**src/rtl/stage4_memory_pkg.sv**
```systemverilog
// Shared types for the memory stage: bus payloads, FSM states and RV32I
// load/store funct3 encodings.
package stage4_memory_pkg;

    localparam int unsigned REGISTER_WIDTH = 32;
    localparam int unsigned BYTE_LANES     = REGISTER_WIDTH / 8;

    localparam logic [6:0] OPCODE_LOAD   = 7'b0000011;
    localparam logic [6:0] OPCODE_STORE  = 7'b0100011;
    localparam logic [6:0] OPCODE_OP_IMM = 7'b0010011;

    typedef enum logic [1:0] {
        IDLE = 2'd0,
        REQ  = 2'd1,
        RESP = 2'd2
    } mem_state_e;

    typedef enum logic [2:0] {
        LB  = 3'd0,
        LH  = 3'd1,
        LW  = 3'd2,
        LBU = 3'd4,
        LHU = 3'd5
    } load_funct3_e;

    typedef enum logic [2:0] {
        SB = 3'd0,
        SH = 3'd1,
        SW = 3'd2
    } store_funct3_e;

    typedef struct packed {
        logic [6:0] opcode;
        logic [4:0] rd;
        logic [2:0] funct3;
        logic [4:0] rs1;
        logic [4:0] rs2;
    } decoded_instruction_t;

    typedef struct packed {
        decoded_instruction_t      decoded_instruction;
        logic [REGISTER_WIDTH-1:0] rs1_value;
        logic [REGISTER_WIDTH-1:0] rs2_value;
        logic [REGISTER_WIDTH-1:0] alu_result;
        logic                      branch_taken;
        logic [REGISTER_WIDTH-1:0] branch_target;
    } execute_to_memory_t;

    typedef struct packed {
        decoded_instruction_t      decoded_instruction;
        logic [REGISTER_WIDTH-1:0] alu_result;
        logic [REGISTER_WIDTH-1:0] mem_result;
        logic                      branch_taken;
        logic [REGISTER_WIDTH-1:0] branch_target;
        logic                      misaligned;
    } memory_to_writeback_t;

endpackage

```
**src/rtl/stage4_memory_load_store_align.sv**
```systemverilog
// Combinational byte-lane steering for RV32I loads and stores.
// Ports: i_is_store selects store vs load decode; i_funct3/i_offset are the
// access width and address[1:0]; i_store_data/i_load_word are the raw words.
// o_wstrb/o_wdata drive the store lanes, o_misaligned flags bad alignment or
// unsupported funct3, o_load_result is the extracted, extended load value.
module stage4_memory_load_store_align
    import stage4_memory_pkg::*;
(
    input  logic                      i_is_store,
    input  logic [2:0]                i_funct3,
    input  logic [1:0]                i_offset,
    input  logic [REGISTER_WIDTH-1:0] i_store_data,
    input  logic [REGISTER_WIDTH-1:0] i_load_word,
    output logic [BYTE_LANES-1:0]     o_wstrb,
    output logic [REGISTER_WIDTH-1:0] o_wdata,
    output logic                      o_misaligned,
    output logic [REGISTER_WIDTH-1:0] o_load_result
);

    logic [4:0]  w_shamt;
    logic [15:0] w_lane;

    assign w_shamt = {i_offset, 3'b000};
    // Addressed byte/half moved down to bit 0.
    assign w_lane  = 16'(i_load_word >> w_shamt);

    always_comb begin
        o_wstrb       = '0;
        o_wdata       = i_store_data << w_shamt;
        o_misaligned  = 1'b1;
        o_load_result = '0;
        if (i_is_store) begin
            case (i_funct3)
                SB: begin
                    o_wstrb      = BYTE_LANES'(1) << i_offset;
                    o_misaligned = 1'b0;
                end
                SH: begin
                    o_wstrb      = BYTE_LANES'(3) << i_offset;
                    o_misaligned = i_offset[0];
                end
                SW: begin
                    o_wstrb      = '1;
                    o_misaligned = |i_offset;
                end
                default: o_misaligned = 1'b1;
            endcase
        end else begin
            case (i_funct3)
                LB: begin
                    o_load_result = {{(REGISTER_WIDTH-8){w_lane[7]}}, w_lane[7:0]};
                    o_misaligned  = 1'b0;
                end
                LBU: begin
                    o_load_result = {{(REGISTER_WIDTH-8){1'b0}}, w_lane[7:0]};
                    o_misaligned  = 1'b0;
                end
                LH: begin
                    o_load_result = {{(REGISTER_WIDTH-16){w_lane[15]}}, w_lane};
                    o_misaligned  = i_offset[0];
                end
                LHU: begin
                    o_load_result = {{(REGISTER_WIDTH-16){1'b0}}, w_lane};
                    o_misaligned  = i_offset[0];
                end
                LW: begin
                    o_load_result = i_load_word;
                    o_misaligned  = |i_offset;
                end
                default: o_misaligned = 1'b1;
            endcase
        end
    end

endmodule

```
**src/rtl/stage4_memory.sv**
```systemverilog
// Memory pipeline stage: passes ALU results through in one cycle and runs
// aligned loads/stores over a single-ported request/grant/rvalid bus.
// Ports: in_* valid/ready stream from execute, out_* valid/ready stream to
// writeback, dmem_* data-memory bus; rst is synchronous active-low.
module stage4_memory
    import stage4_memory_pkg::*;
(
    input  logic                      clk,
    input  logic                      rst,
    input  logic                      in_tvalid,
    output logic                      in_tready,
    input  execute_to_memory_t        in_tdata,
    output logic                      out_tvalid,
    input  logic                      out_tready,
    output memory_to_writeback_t      out_tdata,
    output logic                      dmem_req,
    output logic                      dmem_we,
    output logic [REGISTER_WIDTH-1:0] dmem_addr,
    output logic [REGISTER_WIDTH-1:0] dmem_wdata,
    output logic [BYTE_LANES-1:0]     dmem_wstrb,
    input  logic                      dmem_gnt,
    input  logic                      dmem_rvalid,
    input  logic [REGISTER_WIDTH-1:0] dmem_rdata
);

    mem_state_e                r_state, w_state_next;
    execute_to_memory_t        r_inst, w_inst_next;
    memory_to_writeback_t      r_out, w_out_next;
    logic                      r_out_valid, w_out_valid_next;
    logic                      r_req, w_req_next;
    logic                      r_we, w_we_next;
    logic [REGISTER_WIDTH-1:0] r_addr, w_addr_next;
    logic [REGISTER_WIDTH-1:0] r_wdata, w_wdata_next;
    logic [BYTE_LANES-1:0]     r_wstrb, w_wstrb_next;

    execute_to_memory_t        w_src;
    memory_to_writeback_t      w_result;
    logic                      w_is_load, w_is_store, w_is_mem, w_accept;
    logic [BYTE_LANES-1:0]     w_wstrb;
    logic [REGISTER_WIDTH-1:0] w_wdata, w_load_result;
    logic                      w_misaligned;
    logic                      w_unused;

    assign in_tready = (r_state == IDLE) && (!r_out_valid || out_tready);
    assign w_accept  = in_tvalid && in_tready;

    // Incoming instruction while idle, otherwise the one in flight.
    assign w_src      = (r_state == IDLE) ? in_tdata : r_inst;
    assign w_is_load  = (w_src.decoded_instruction.opcode == OPCODE_LOAD);
    assign w_is_store = (w_src.decoded_instruction.opcode == OPCODE_STORE);
    assign w_is_mem   = w_is_load || w_is_store;
    assign w_unused   = ^{w_src.rs1_value, w_src.rs2_value};

    stage4_memory_load_store_align u_align (
        .i_is_store   ((r_state == IDLE) && w_is_store),
        .i_funct3     (w_src.decoded_instruction.funct3),
        .i_offset     (w_src.alu_result[1:0]),
        .i_store_data (in_tdata.rs2_value),
        .i_load_word  (dmem_rdata),
        .o_wstrb      (w_wstrb),
        .o_wdata      (w_wdata),
        .o_misaligned (w_misaligned),
        .o_load_result(w_load_result)
    );

    // Writeback payload for whichever instruction completes this cycle.
    always_comb begin
        w_result                     = '0;
        w_result.decoded_instruction = w_src.decoded_instruction;
        w_result.alu_result          = w_src.alu_result;
        w_result.branch_taken        = w_src.branch_taken;
        w_result.branch_target       = w_src.branch_target;
        w_result.mem_result          = (r_state == RESP) ? w_load_result : '0;
        w_result.misaligned          = (r_state == IDLE) && w_is_mem && w_misaligned;
    end

    // Next-state and next-register values.
    always_comb begin
        w_state_next     = r_state;
        w_inst_next      = r_inst;
        w_out_next       = r_out;
        w_out_valid_next = r_out_valid && !out_tready;
        w_req_next       = r_req;
        w_we_next        = r_we;
        w_addr_next      = r_addr;
        w_wdata_next     = r_wdata;
        w_wstrb_next     = r_wstrb;
        case (r_state)
            IDLE: begin
                if (w_accept) begin
                    if (w_is_mem && !w_misaligned) begin
                        w_state_next = REQ;
                        w_inst_next  = in_tdata;
                        w_req_next   = 1'b1;
                        w_we_next    = w_is_store;
                        w_addr_next  = {in_tdata.alu_result[REGISTER_WIDTH-1:2], 2'b00};
                        w_wdata_next = w_wdata;
                        w_wstrb_next = w_is_store ? w_wstrb : '0;
                    end else begin
                        w_out_next       = w_result;
                        w_out_valid_next = 1'b1;
                    end
                end
            end
            REQ: begin
                if (dmem_gnt) begin
                    w_req_next   = 1'b0;
                    w_we_next    = 1'b0;
                    w_wstrb_next = '0;
                    if (r_we) begin
                        w_out_next       = w_result;
                        w_out_valid_next = 1'b1;
                        w_state_next     = IDLE;
                    end else begin
                        w_state_next = RESP;
                    end
                end
            end
            RESP: begin
                if (dmem_rvalid) begin
                    w_out_next       = w_result;
                    w_out_valid_next = 1'b1;
                    w_state_next     = IDLE;
                end
            end
            default: w_state_next = IDLE;
        endcase
    end

    // State and output registers.
    always_ff @(posedge clk) begin
        if (!rst) begin
            r_state     <= IDLE;
            r_inst      <= '0;
            r_out       <= '0;
            r_out_valid <= 1'b0;
            r_req       <= 1'b0;
            r_we        <= 1'b0;
            r_addr      <= '0;
            r_wdata     <= '0;
            r_wstrb     <= '0;
        end else begin
            r_state     <= w_state_next;
            r_inst      <= w_inst_next;
            r_out       <= w_out_next;
            r_out_valid <= w_out_valid_next;
            r_req       <= w_req_next;
            r_we        <= w_we_next;
            r_addr      <= w_addr_next;
            r_wdata     <= w_wdata_next;
            r_wstrb     <= w_wstrb_next;
        end
    end

    assign out_tvalid = r_out_valid;
    assign out_tdata  = r_out;
    assign dmem_req   = r_req;
    assign dmem_we    = r_we;
    assign dmem_addr  = r_addr;
    assign dmem_wdata = r_wdata;
    assign dmem_wstrb = r_wstrb;

endmodule

```
**config.mk**
```make
export PLATFORM = asap7
export DESIGN_NAME = stage4_memory
export DESIGN_NICKNAME = d
export VERILOG_FILES = /design/src/rtl/stage4_memory_pkg.sv /design/src/rtl/stage4_memory_load_store_align.sv /design/src/rtl/stage4_memory.sv
export SDC_FILE = /design/constraint.sdc
export NUM_CORES = 1
export LEC_CHECK = 0
export CAP_MARGIN = 20
export CORE_MARGIN = 2
export CORE_UTILIZATION = 60
export CORNER = TC
export CTS_CLUSTER_DIAMETER = 8
export DETAILED_ROUTE_END_ITERATION = 8
export DONT_BUFFER_PORTS = 1
export GPL_ROUTABILITY_DRIVEN = 0
export PLACE_DENSITY = 0.78
export SYNTH_ARGS = -nofsm -noshare
export SYNTH_HDL_FRONTEND = slang
export SYNTH_SLANG_ARGS = --single-unit
```
**constraint.sdc**
```tcl
# times in ps, capacitances in fF
create_clock -name clk -period 420 [get_ports clk]
set_input_delay 63 -clock clk [delete_from_list [all_inputs] [get_ports clk]]
set_output_delay 63 -clock clk [all_outputs]
set_load 5 [all_outputs]
```
After elaboration in Yosys (flattened, before gate mapping)
Cells that the tools add are included.
{"block": "op_classes", "addsub": 0, "mul": 0, "div": 0, "n_lt_le_gt_ge": 0, "eq_ne": 14, "shifts": 4, "n_mux": 39, "n_bitwise": 0, "n_reduce_logical": 23}
{"op": "2-to-1 mux 123 bit", "count": 5}
{"op": "case mux 123 bit (3 select lines)", "count": 1}
{"op": "case mux 32 bit (5 select lines)", "count": 1}
{"op": "2-to-1 mux 154 bit", "count": 1}
{"op": "2-to-1 mux 32 bit", "count": 2}
{"op": "left shift 32 x 5 -> 32 bit", "count": 1}
{"op": "right shift 32 x 5 -> 16 bit", "count": 1}
{"op": "2-to-1 mux 4 bit", "count": 5}
{"op": "case mux 4 bit (3 select lines)", "count": 1}
{"op": "2-to-1 mux 1 bit", "count": 11}
{"op": "2-to-1 mux 2 bit", "count": 5}
{"op": "inequality test 2 bit, second input constant", "count": 5}
{"op": "case mux 1 bit (3 select lines)", "count": 3}
{"op": "case mux 4 bit (2 select lines)", "count": 1}
{"op": "AND reduction 4 bit", "count": 2}
{"op": "== test 7 x 2 -> 1 bit, second input constant", "count": 1}
{"op": "== test 7 x 6 -> 1 bit, second input constant", "count": 1}
{"op": "logical AND 1 bit", "count": 7}
{"op": "== test 3 bit, second input constant", "count": 2}
{"op": "case mux 2 bit (3 select lines)", "count": 1}
{"op": "AND reduction 6 bit", "count": 1}
{"op": "OR reduction 2 bit", "count": 3}
{"op": "case mux 1 bit (2 select lines)", "count": 2}
{"op": "left shift 1 x 2 -> 4 bit, first input constant", "count": 1}
{"op": "other kinds (13)", "count": 16}
{"block": "totals", "register_bits": 348, "latch_bits": 0, "mem_bits_rw": 0, "romBits": 0, "output_inout_bits": 195, "word_cells": 107, "memories": 0}

Longest topological paths before layout
Gate-level depths: netlist of the first run.
{"block": "logic_depth", "ltp_word": 11, "mapped_depth": 11, "mapped_depth_nobuf": 7}

Cells and area by module
A second synthesis of the first run with hierarchy kept.
{"block": "hier_totals", "hier_cells": 1518, "area_unflattened_um2": 193.447}
{"mod": "stage4_memory", "n_inst": 1, "cells_per_inst": 1264, "area_each_um2": 166.941, "seq_area_each_um2": 74.066}
{"mod": "stage4_memory_load_store_align", "n_inst": 1, "cells_per_inst": 254, "area_each_um2": 26.506, "seq_area_each_um2": 0.000}

Worst setup path before layout of the first run
No wires, ideal clock.
{"block": "synth_timing", "path_kind": "register to register", "startpoint": "reg r_state[1]", "endpoint": "reg r_out, in the netlist out_tdata[55]", "setup_ps": 20.3, "arrival_time_ps": 358.2, "required_time_ps": 399.7, "slack_ps": 41.5, "path_stages_with_launch": 10, "period_less_slack_ps": 378.5, "path_cell_list": "DFFHQNx1 NAND2x2 BUFx12f OR3x1 AND4x2 AOI211x1 OAI21x1 AND3x2 BUFx6f AO32x2"}
{"block": "synth_between", "elab_chain_len": 10, "word_cells_on_any_way": 40, "cone_classes": "eq/ne (13); shift (1); mux (13); reduce/logical (13)"}
{"element": "start: declaration", "line_no": "stage4_memory.sv:26", "text": "mem_state_e r_state, w_state_next;"}
{"element": "start signal: assignment", "line_no": "stage4_memory.sv:143", "text": "r_state <= w_state_next;"}
{"element": "branches (longest 10 deep; another with 2-to-1 mux 154 bit)"}
{"element": "end signal: assignment", "line_no": "stage4_memory.sv:145", "text": "r_out <= w_out_next;"}
{"element": "end: declaration", "line_no": "stage4_memory.sv:28", "text": "memory_to_writeback_t r_out, w_out_next;"}
Several ways; the timed one is not identified. The select of a mux whose other input is x is not followed.
A chain may end at the register's enable or synchronous reset.

Worst setup path after layout of the first run
{"block": "layout_timing", "startpoint": "reg r_state[0]", "endpoint": "reg r_out, in the netlist out_tdata[50]"}
The elaborated chain is that of the path after synthesis.

==> key figures, run 1 <==
Status
  – Status: finished clean

CTS
  – Latest clock arrival within the worst-skew pair: 105 ps
  – CTS root buf: BUFx4
  – CTS tree: done
  – Clk buf depth: 3
  – CTS buffer count: 31
  – Clk sinks: 254
  – H-tree level count: 1
  – Clk pin slew, worst setup/hold paths: 16 ps

Floorplan
  – Core footprint: 321.4 µm²
  – Die width: 22.13 µm
  – Die Ht: 22.13 µm
  – Initial core utilization: 61.40%
  – Rows: 66
  – I/O Pins: 387
  – Die area: 489.9 µm²

STA
  – Worst-margin pin slew: 313.6 ps
  – Slew Limit Headroom: 1.987%
  – Fin. max-slew vios: 0
  – Post-route clock period utilization: 97.60%
  – Final hold violations: 0
  – Hold slack: 4.160 ps
  – Clk_skew: 9.398 ps
  – Final worst slack: 10.09 ps
  – Finish-stage setup viols: 0
  – F_max: 2.440 GHz
  – RSZ-0062 raised after global routing: no
  – Period minus WS final: 409.9 ps

Logic synthesis
  – Largest family of logic cells by synthesized area: compound AO/OA/AOI/OAI gates
  – Seq cells post-synth: 254
  – Sequential share of the synthesized area: 37.54%
  – Ys flop type: DFFHQNx1
  – Syn Std Cell Area: 197.3 µm²
  – Largest cells by area after synthesis: DFFHQNx1, OA211x2, NAND2x1, AO21x1, BUFx2
  – Synth area leader: DFFHQNx1
  – Ys Warns: 1
  – Compound-Gate Fraction of Synth Area: 32.88%
  – XOR/XNOR Fraction of Synth Area: 0%
  – FFs w/ async S/R, synth: 0%
  – Synthesized instance count: 1613
  – Post-synthesis simple-gate area fraction: 16.99%
  – Adder-Cell Fraction of Synth Area: 0%
  – Top-area cell type share of the netlist area: 37.54%
  – Yosys cell types: 36
  – Mapped Avg Cell Area: 0.1223 µm²

Power and ir drop
  – Design Power: 1.586 mW
  – Pwr Density: 7407 nW/µm²
  – VDD IR max: 2.656 mV
  – P_leak: 215.9 nW

Critical path
  – R2R cell count: 8
  – Req. time, crit path: 507 ps
  – Crit start category: flop
  – Critical path fanouts, max: 43
  – Critical path class: flop to flop
  – Worst r2r src: r_state[0]
  – CP Capture Type: flop
  – R2r endpoint: out_tdata[50]
  – Register-to-register setup slack: 10 ps
  – WP data arrival: 497 ps

Finish
  – Count of non-filler cells in the finished layout: 1869
  – Fillers: 1581
  – Synthesis-to-layout area growth: 8.475%
  – Final nets: 1904
  – Share of cells above drive strength 1: 47.21%
  – Multi-input logic area: 98.50 µm²
  – Diode count: 0
  – Final core utilization: 66.60%
  – FF/Latch Area: 74.10 µm²

GRT
  – First-pass GRT wire length: 7796 µm
  – GR Overflow Total: 0
  – Number of global-route vias before repair: 13580
  – GRT Util Overall: 12.37%
  – Largest net degree at the start of global routing: 344

Routing
  – Initial drt markers: 561
  – Per-cell routed wire length: 2.865 µm
  – Final WL: 5355 µm
  – Detail Route Antenna Nets: 0
  – DRC violations left: 0
  – Router iterations before antenna repair: 4
  – Vias: 15740
  – Vias per inst: 8.421

Job
  – MaxCap Viol Count: 0

Placement
  – DP Cell Count: 1602
  – Post-DP HPWL: 3550 µm
  – Setup WS pre-CTS: -23.71 ps
  – IO buf count: 0

Hold path
  – HP Start: in_tdata[79]
  – Hold Path Class: input port to flop
  – Hold Path Depth: 3
  – End of the worst hold path: dmem_wdata[14]
[cells by family (layout without fill, tap and decap cells)]
kind of cell           count (synthesis)  after routing
buffers and inverters                392            514
flip-flops                           254            254
AND/OR/NAND/NOR                      374            375
AO/OA/AOI/OAI                        592            592
other                                  1              2
[critical path, cell delays in order (launching register included)]
cell and delay, ps:
DFFHQNx2 72, AND2x2 36, BUFx3 50, AND2x2 44, OA211x2 39, AO22x1 29, AND3x2 53, AO21x1 28
AO32x1 27
[cell type report]
class / count / area share [%]
Clock inverter: 2 / 0.08174
Tie cell: 2 / 0.04087
Clock buffer: 56 / 3.923
Inverter: 210 / 4.291
Timing Repair Buffer: 246 / 9.230
Sequential cell: 254 / 34.62
Tap cell: 132 / 1.798
Multi-Input combinational cell: 967 / 46.02
[sequential cells by signal (all words and copies together) (netlist names)]
| register | flops |
|---|---|
| dmem_req | 1 |
| dmem_wdata | 32 |
| dmem_we | 1 |
| dmem_wstrb | 4 |
| out_tdata | 123 |
| out_tvalid | 1 |
| r_inst | 90 |
| r_state | 2 |
[through the flow]
| stage | TNS, ps | cell area, µm² |
|---|---|---|
| after floorplan | 0 | 197.4 |
| after global placement | -220.2 | 190.0 |
| after detailed placement | -354.0 | 190.0 |
| after CTS | 0 | 212.9 |
| after global routing | 0 | 214.0 |
| final | 0 | 214.0 |
[cell usage in the layout (no fill, tap or decap), types with 2 or more instances in the layout]
cell type / instances
BUFx6f: 10
BUFx24: 2
OR3x1: 15
NAND2x1: 152
NOR2x1: 10
BUFx10: 6
OA211x2: 304
AO21x2: 61
NAND2x2: 4
AND2x2: 38
BUFx4: 3
OA21x2: 46
OR3x2: 2
AND2x4: 2
AO32x1: 14
AO32x2: 10
OR2x2: 42
BUFx2: 214
OAI21x1: 4
BUFx3: 26
OR4x1: 9
TIELOx1: 2
AO21x1: 122
AND3x1: 87
AO22x1: 17
INVx1: 210
BUFx8: 28
AOI211x1: 3
DFFHQNx1: 252
DFFHQNx2: 2
AND4x1: 9
AND3x2: 2
AO221x1: 8
BUFx4f: 13
[worst max-delay path by stage]
stage	startpoint	depth (start not counted)	to
2_1_floorplan	r_state[1]	9	out_tdata[55]
5_1_grt	r_state[0]	10	r_inst[23]
3_3_place_gp	r_state[1]	8	out_tdata[64]
3_5_place_dp	r_state[1]	8	out_tdata[64]
6_report	r_state[0]	8	out_tdata[50]
4_1_cts	r_state[1]	8	out_tdata[38]
[routing by layer]
metal | vias up | GRT usage, % | wire length (µm)
M1 | 5797 | - | -
M5 | 6 | 4.191 | 347
M3 | 1385 | 23.68 | 2413
M2 | 8260 | 25.12 | 1618
M6 | 2 | 0.06312 | 2
M7 | - | 0.1040 | 5
M4 | 289 | 7.715 | 968
[power by group]
group,internal (mW),switching [mW]
Combinational,0.0925,0.110
Sequential,0.741,0.00560
Clock,0.371,0.265
[cells in the mapped netlist, types with 10 or more instances]
| cell type | instances |
|---|---|
| INVx1 | 210 |
| OR2x2 | 42 |
| AND2x2 | 38 |
| BUFx2 | 140 |
| BUFx3 | 21 |
| NAND2x1 | 151 |
| AO21x1 | 122 |
| OA211x2 | 304 |
| NOR2x1 | 10 |
| OA21x2 | 46 |
| AO22x1 | 17 |
| AO21x2 | 61 |
| AND3x1 | 88 |
| AO32x1 | 14 |
| BUFx6f | 14 |
| OR3x1 | 15 |
| AO32x2 | 10 |
| DFFHQNx1 | 254 |
[what timing repair did]
action                     CTS  global route
gates cloned                 0             1
gates resized for setup      3             3
pin swaps                    0             2
hold buffers               195            10
hold endpoints to repair   167            10
setup endpoints to repair   23            54
setup buffers                0             3
Note: power is estimated with default switching activity, not from simulation.
==> inputs of run 2 (changes only) <==
--- a/config.mk
+++ b/config.mk
@@ -5,15 +5,15 @@
 export SDC_FILE = /design/constraint.sdc
 export NUM_CORES = 1
 export LEC_CHECK = 0
+export ABC_CLOCK_PERIOD_IN_PS = 420
 export CAP_MARGIN = 20
 export CORE_MARGIN = 2
-export CORE_UTILIZATION = 60
+export CORE_UTILIZATION = 35
 export CORNER = TC
 export CTS_CLUSTER_DIAMETER = 8
 export DETAILED_ROUTE_END_ITERATION = 8
 export DONT_BUFFER_PORTS = 1
 export GPL_ROUTABILITY_DRIVEN = 0
-export PLACE_DENSITY = 0.78
 export SYNTH_ARGS = -nofsm -noshare
 export SYNTH_HDL_FRONTEND = slang
 export SYNTH_SLANG_ARGS = --single-unit
==> key figures, run 2 (synthesis results as in run 1) <==
Power and ir drop
  – Gate power share: 12.0% (-0.8 points)
  – Int Power: 1.332 mW (+11%)
  – Switching share of total power: 27.19% (+3.2 points)
  – P_leak: 221.0 nW (+2.4%)
  – VDD IR max: 2.919 mV (+9.9%)
  – Sequential Power Share: 40.9% (-6.2 points)
  – Net switching power: 497.5 µW (+31%)
  – Clock share of power: 47.1% (+7.0 points)
  – Pwr Density: 8311 nW/µm² (+12%)
  – Design Power: 1.830 mW (+15%)

Placement
  – Setup WS pre-CTS: -4.737 ps (+18.97 ps)
  – Post-DP HPWL: 3963 µm (+12%)
  – IO buf count: 0 (unchanged)

Routing
  – Final WL: 5956 µm (+11%)
  – Detail Route Antenna Nets: 0 (unchanged)
  – Vias per inst: 8.245 (-2.1%)
  – Initial drt markers: 615 (+9.6%)
  – DRC violations left: 0 (unchanged)
  – Vias: 15550 (-1.2%)
  – Per-cell routed wire length: 3.158 µm (+10%)
  – Router iterations before antenna repair: 4 (unchanged)

STA
  – Final worst slack: -3.688 ps (-13.78 ps)
  – F_max: 2.360 GHz (-3.3%)
  – Period minus WS final: 423.7 ps (+13.78 ps)
  – Slew Limit Headroom: -5.774% (-7.8 points)
  – Setup TNS: -3.688 ps (-3.688 ps)
  – Finish-stage setup viols: 1 (+1)
  – Clk_skew: 9.137 ps (-0.2604 ps)
  – Final hold violations: 0 (unchanged)
  – Post-route clock period utilization: 100.9% (+3.3 points)
  – RSZ-0062 raised after global routing: yes
  – Fin. max-slew vios: 49 (+49)
  – Worst-margin pin slew: 338.5 ps (+24.83 ps)
  – Hold slack: 4.457 ps (+0.2972 ps)

Critical path
  – Req. time, crit path: 505 ps (-2 ps)
  – CP Capture Type: flop
  – Critical path fanouts, max: 107 (+150%)
  – Register-to-register setup slack: -4 ps (-14 ps)
  – Critical path class: flop to flop
  – Max stage delay on crit path: 79 ps (+7 ps)
  – Crit start category: flop
  – CP Buf/Inv Count: 3 (+2)
  – Delay-heaviest family, CP: compound AO/OA/AOI/OAI gates
  – WP data arrival: 508 ps (+12 ps)
  – CP max-delay cell: OA211x2
  – Crit-path cells: NAND2x2 > BUFx3 > BUFx10 > AO21x1 > NAND2x1 > BUFx16f > OA211x2 > AO21x2

Finish
  – Commonest cells after routing, fill and taps aside: OA211x2, DFFHQNx1, INVx1
  – Diode count: 0 (unchanged)
  – Share of cells above drive strength 1: 46.32% (-0.89 points)
  – Commonest non-fill, non-tap cell in the layout: OA211x2
  – Synthesis-to-layout area growth: 11.59%
  – Max FFs per register: 123 (unchanged)
  – Final nets: 1886 (-0.95%)

Floorplan
  – Rows: 87 (+32%)
  – Initial core utilization: 35.52% (-26 points)
  – Die area: 769.7 µm² (+57%)
  – Core footprint: 555.6 µm² (+73%)
  – Die Ht: 27.74 µm (+25%)
  – I/O Pins: 387 (unchanged)
  – Die width: 27.74 µm (+25%)

GRT
  – First-pass GRT wire length: 8360 µm (+7.2%)
  – Number of global-route vias before repair: 13500 (-0.56%)
  – Largest net degree at the start of global routing: 344 (unchanged)
  – GRT Util Overall: 8.625% (-3.7 points)
  – GR Overflow Total: 0 (unchanged)

CTS
  – Latest clock arrival within the worst-skew pair: 95 ps (-10 ps)
  – CTS tree: done
  – Clk sinks: 254 (unchanged)
  – CTS root buf: BUFx8
  – H-tree level count: 1 (unchanged)
  – Clk buf depth: 3 (unchanged)
  – Clk pin slew, worst setup/hold paths: 17 ps (about the same)
  – CTS buffer count: 24 (-23%)

Status
  – Status: finished, violations left
  – Failing checks: max-slew violations, negative setup slack

Hold path
  – Hold Path Class: input port to flop

Job
  – MaxCap Viol Count: 0 (unchanged)
## run 2: power groups by stage
stage	clock [mW]	combinational, mW	sequential, mW
global placement	0	0.179	0.771
finish	0.862	0.220	0.748
floorplan	0	0.181	0.770
global route	0.897	0.230	0.747
detailed placement	0	0.180	0.771
CTS	0.872	0.203	0.748
## run 2: routing by layer
metal / GRT usage [%] / wire [µm] / vias up
M7: 0 / 0 / -
M5: 3.203 / 387 / 4
M2: 17.95 / 1998 / 8302
M3: 16.18 / 2634 / 1232
M4: 5.160 / 934 / 260
M1: - / - / 5753
M6: 0 / 1 / 0
## run 2: area by class of cell
cell class	instances	area (µm²)
Fill cell	2534	335.4
Multi-Input combinational cell	966	98.50
Sequential cell	254	74.07
Timing Repair Buffer	236	20.11
Inverter	210	9.185
Clock buffer	31	9.010
Tap cell	174	5.074
Clock inverter	13	4.155
Tie cell	2	0.08748
## run 2: worst register-to-register path: stages, from the launching register on
cell,delay (ps)
DFFHQNx1,68
NAND2x2,24
BUFx3,22
BUFx10,27
AO21x1,35
NAND2x1,18
BUFx16f,34
OA211x2,160
AO21x2,27
## run 2: final timing paths
check,startpoint,to,depth (start not counted)
worst max-delay path,r_state[1],out_tdata[7],8
worst min-delay path,in_tdata[66],dmem_wdata[1],3
worst max register to register,r_state[1],out_tdata[7],8
worst min register to register,r_inst[149],r_inst[149],1
## run 2: stage by stage
step,cells,area [µm²],utilization [%]
final,1886,220.2,39.63
after detailed placement,1647,191.5,34.46
after global routing,1886,220.2,39.63
after floorplan,1614,197.4,-
after global placement,1647,191.5,34.46
after CTS,1855,216.6,38.99
## run 2: repair_timing
action	4_1_cts	5_1_grt
setup endpoints to repair	7	123
setup buffers	3	7
resized for setup	2	8
hold buffers	161	22
pin swaps	2	4
hold endpoints to repair	115	26
==> inputs of run 3 (changes only) <==
--- a/config.mk
+++ b/config.mk
@@ -7,6 +7,7 @@
 export LEC_CHECK = 0
 export ABC_CLOCK_PERIOD_IN_PS = 420
 export CAP_MARGIN = 20
+export CORE_ASPECT_RATIO = 1.5
 export CORE_MARGIN = 2
 export CORE_UTILIZATION = 35
 export CORNER = TC
==> key figures, run 3 (synthesis results as in run 1) <==
GRT
  – Largest net degree at the start of global routing: 344 (unchanged)
  – GR Overflow Total: 0 (unchanged)
  – GRT Util Overall: 8.538% (-0.087 points)
  – First-pass GRT wire length: 8393 µm (+0.39%)
  – Number of global-route vias before repair: 13470 (-0.26%)

CTS
  – Clk sinks: 254 (unchanged)
  – CTS buffer count: 20 (-17%)
  – H-tree level count: 1 (unchanged)
  – CTS root buf: BUFx8
  – Clk buf depth: 3 (unchanged)
  – CTS tree: done
  – Latest clock arrival within the worst-skew pair: 93 ps (-3 ps)
  – Clk pin slew, worst setup/hold paths: 18 ps (about the same)

Placement
  – IO buf count: 0 (unchanged)
  – Post-DP HPWL: 3943 µm (-0.49%)
  – DP Cell Count: 1686 (+2.4%)
  – Placed cell areas: 192.7 µm² (+0.66%)

Finish
  – Commonest non-fill, non-tap cell in the layout: OA211x2
  – Share of cells above drive strength 1: 45.94% (-0.38 points)
  – Count of non-filler cells in the finished layout: 1912 (+1.4%)
  – Commonest cells after routing, fill and taps aside: OA211x2, DFFHQNx1, INVx1
  – Diode count: 0 (unchanged)
  – Final nets: 1876 (-0.53%)
  – Fin area: 218.1 µm² (-0.94%)
  – Max FFs per register: 123 (unchanged)
  – Synthesis-to-layout area growth: 10.54%

Critical path
  – WP data arrival: 500 ps (-8 ps)
  – Req. time, crit path: 494 ps (-10 ps)
  – Register-to-register setup slack: -6 ps (-2 ps)
  – R2R cell count: 7 (-1)
  – Worst r2r src: r_state[1]
  – Critical path fanouts, max: 115 (+7.5%)
  – R2r endpoint: out_tdata[75]
  – Critical path class: flop to flop
  – CP Capture Type: flop
  – Crit start category: flop

Hold path
  – Hold Path Class: input port to flop
  – Hold Path Depth: 1 (-2)
  – HP Start: rst
  – End of the worst hold path: r_inst[18]

Routing
  – M4 Wirelength: 923 µm (-1.2%)
  – Final WL: 5871 µm (-1.4%)
  – Per-cell routed wire length: 3.071 µm (-2.8%)
  – Detail Route Antenna Nets: 0 (unchanged)
  – Initial drt markers: 440 (-28%)
  – M2 wire length: 1845 µm (-7.7%)
  – Vias per inst: 8.021 (-2.7%)
  – DRC violations left: 0 (unchanged)
  – M3 wire length: 2743 µm (+4.1%)
  – Router iterations before antenna repair: 4 (unchanged)
  – Vias: 15340 (-1.4%)

STA
  – Setup TNS: -21.72 ps (-18.04 ps)
  – RSZ-0062 raised after global routing: no
  – Clk_skew: 10.32 ps (+1.188 ps)
  – F_max: 2.347 GHz (-0.57%)
  – Post-route clock period utilization: 101.5% (+0.58 points)
  – Final worst slack: -6.128 ps (-2.440 ps)
  – Slew Limit Headroom: -24.55% (-19 points)
  – Period minus WS final: 426.1 ps (+2.440 ps)
  – Finish-stage setup viols: 5 (+4)
  – Worst-margin pin slew: 398.6 ps (+60.09 ps)
  – Fin. max-slew vios: 99 (+100%)
  – Final hold violations: 0 (unchanged)

Floorplan
  – Initial core utilization: 35.33% (-0.19 points)
  – Die width: 23.39 µm (-16%)
  – Die Ht: 33.08 µm (+19%)
  – Rows: 107 (+23%)
  – Die area: 773.7 µm² (+0.51%)
  – I/O Pins: 387 (unchanged)
  – Core footprint: 558.5 µm² (+0.52%)

Status
  – Failing checks: max-slew violations, negative setup slack
  – Status: finished, violations left

Power and ir drop
  – VDD IR max: 2.992 mV (+2.5%)
  – Pwr Density: 7792 nW/µm² (-6.2%)
  – P_leak: 216.9 nW (-1.8%)

Job
  – MaxCap Viol Count: 0 (unchanged)
[run 3: changes by cell type in the layout (fill, tap and decap cells not counted), sizes merged]
| cell | delta |
|---|---|
| CKINVDC | -2 |
| NAND2 | +1 |
| BUF | -13 |
[run 3: area by class of cell]
type | count | area [µm²]
clock buffer | 25 | 7.100
clock inverter | 11 | 3.630
fill | 2574 | 340.4
inverter | 210 | 9.185
multi-input combinational | 967 | 98.58
sequential | 254 | 74.10
tap | 214 | 6.240
tie | 2 | 0.08748
timing repair buffer | 229 | 19.20
[run 3: stage by stage]
step | power, mW | utilization [%] | hold slack [ps] | setup WS (ps)
6_report | 1.700 | 39.05 | 2.603 | -6.128
5_1_grt | 1.739 | 39.05 | 0.006856 | 0.6616
4_1_cts | 1.705 | 38.47 | 0.06720 | 0.5014
3_5_place_dp | 0.9487 | 34.50 | 61.17 | -18.03
3_3_place_gp | 0.9476 | 34.50 | 60.16 | -16.36
2_1_floorplan | 0.9513 | - | 57.86 | 41.51
[run 3: where the power goes]
| part | internal (mW) | leakage, nW | switching [mW] | total, mW |
|---|---|---|---|---|
| logic | 0.0977 | 146 | 0.110 | 0.208 |
| clock network | 0.394 | 14.3 | 0.352 | 0.746 |
| registers | 0.740 | 56.2 | 0.00556 | 0.746 |
| total | 1.23 | 217 | 0.467 | 1.70 |
[run 3: critical path: stages (launching register included)]
cell and delay [ps]:
DFFHQNx2 77, BUFx3 29, NAND2x1 33, BUFx3 29
BUFx6f 36, OR2x2 57, OA211x2 28, AO21x2 21
[run 3: repair_timing]
action	CTS	global route
setup buffers	3	12
pin swaps	2	20
cloned	0	1
resized for setup	1	5
hold endpoints to repair	109	20
endpoints found under the setup margin	162	209
hold buffers	153	20
[run 3: per-layer routing]
| metal | vias up | track usage, % | share of wire, % |
|---|---|---|---|
| M7 | - | 0 | 0 |
| M6 | 0 | 0 | 0 |
| M5 | 4 | 3.107 | 6.1 |
| M4 | 233 | 5.407 | 16 |
| M3 | 1206 | 17.07 | 47 |
| M2 | 8164 | 16.20 | 31 |
| M1 | 5730 | - | - |
[run 3: worst max path at each step]
| stage | startpoint | endpoint | slack [ps] | depth (start not counted) |
|---|---|---|---|---|
| 2_1_floorplan | r_state[1] | out_tdata[55] | 42 | 9 |
| 3_3_place_gp | r_state[1] | dmem_wdata[14] | -16 | 10 |
| 3_5_place_dp | r_state[1] | dmem_wdata[14] | -18 | 10 |
| 4_1_cts | r_state[1] | r_inst[129] | 0.5 | 10 |
| 5_1_grt | r_state[1] | out_tdata[27] | 0.7 | 8 |
| 6_report | r_state[1] | out_tdata[75] | -6 | 7 |
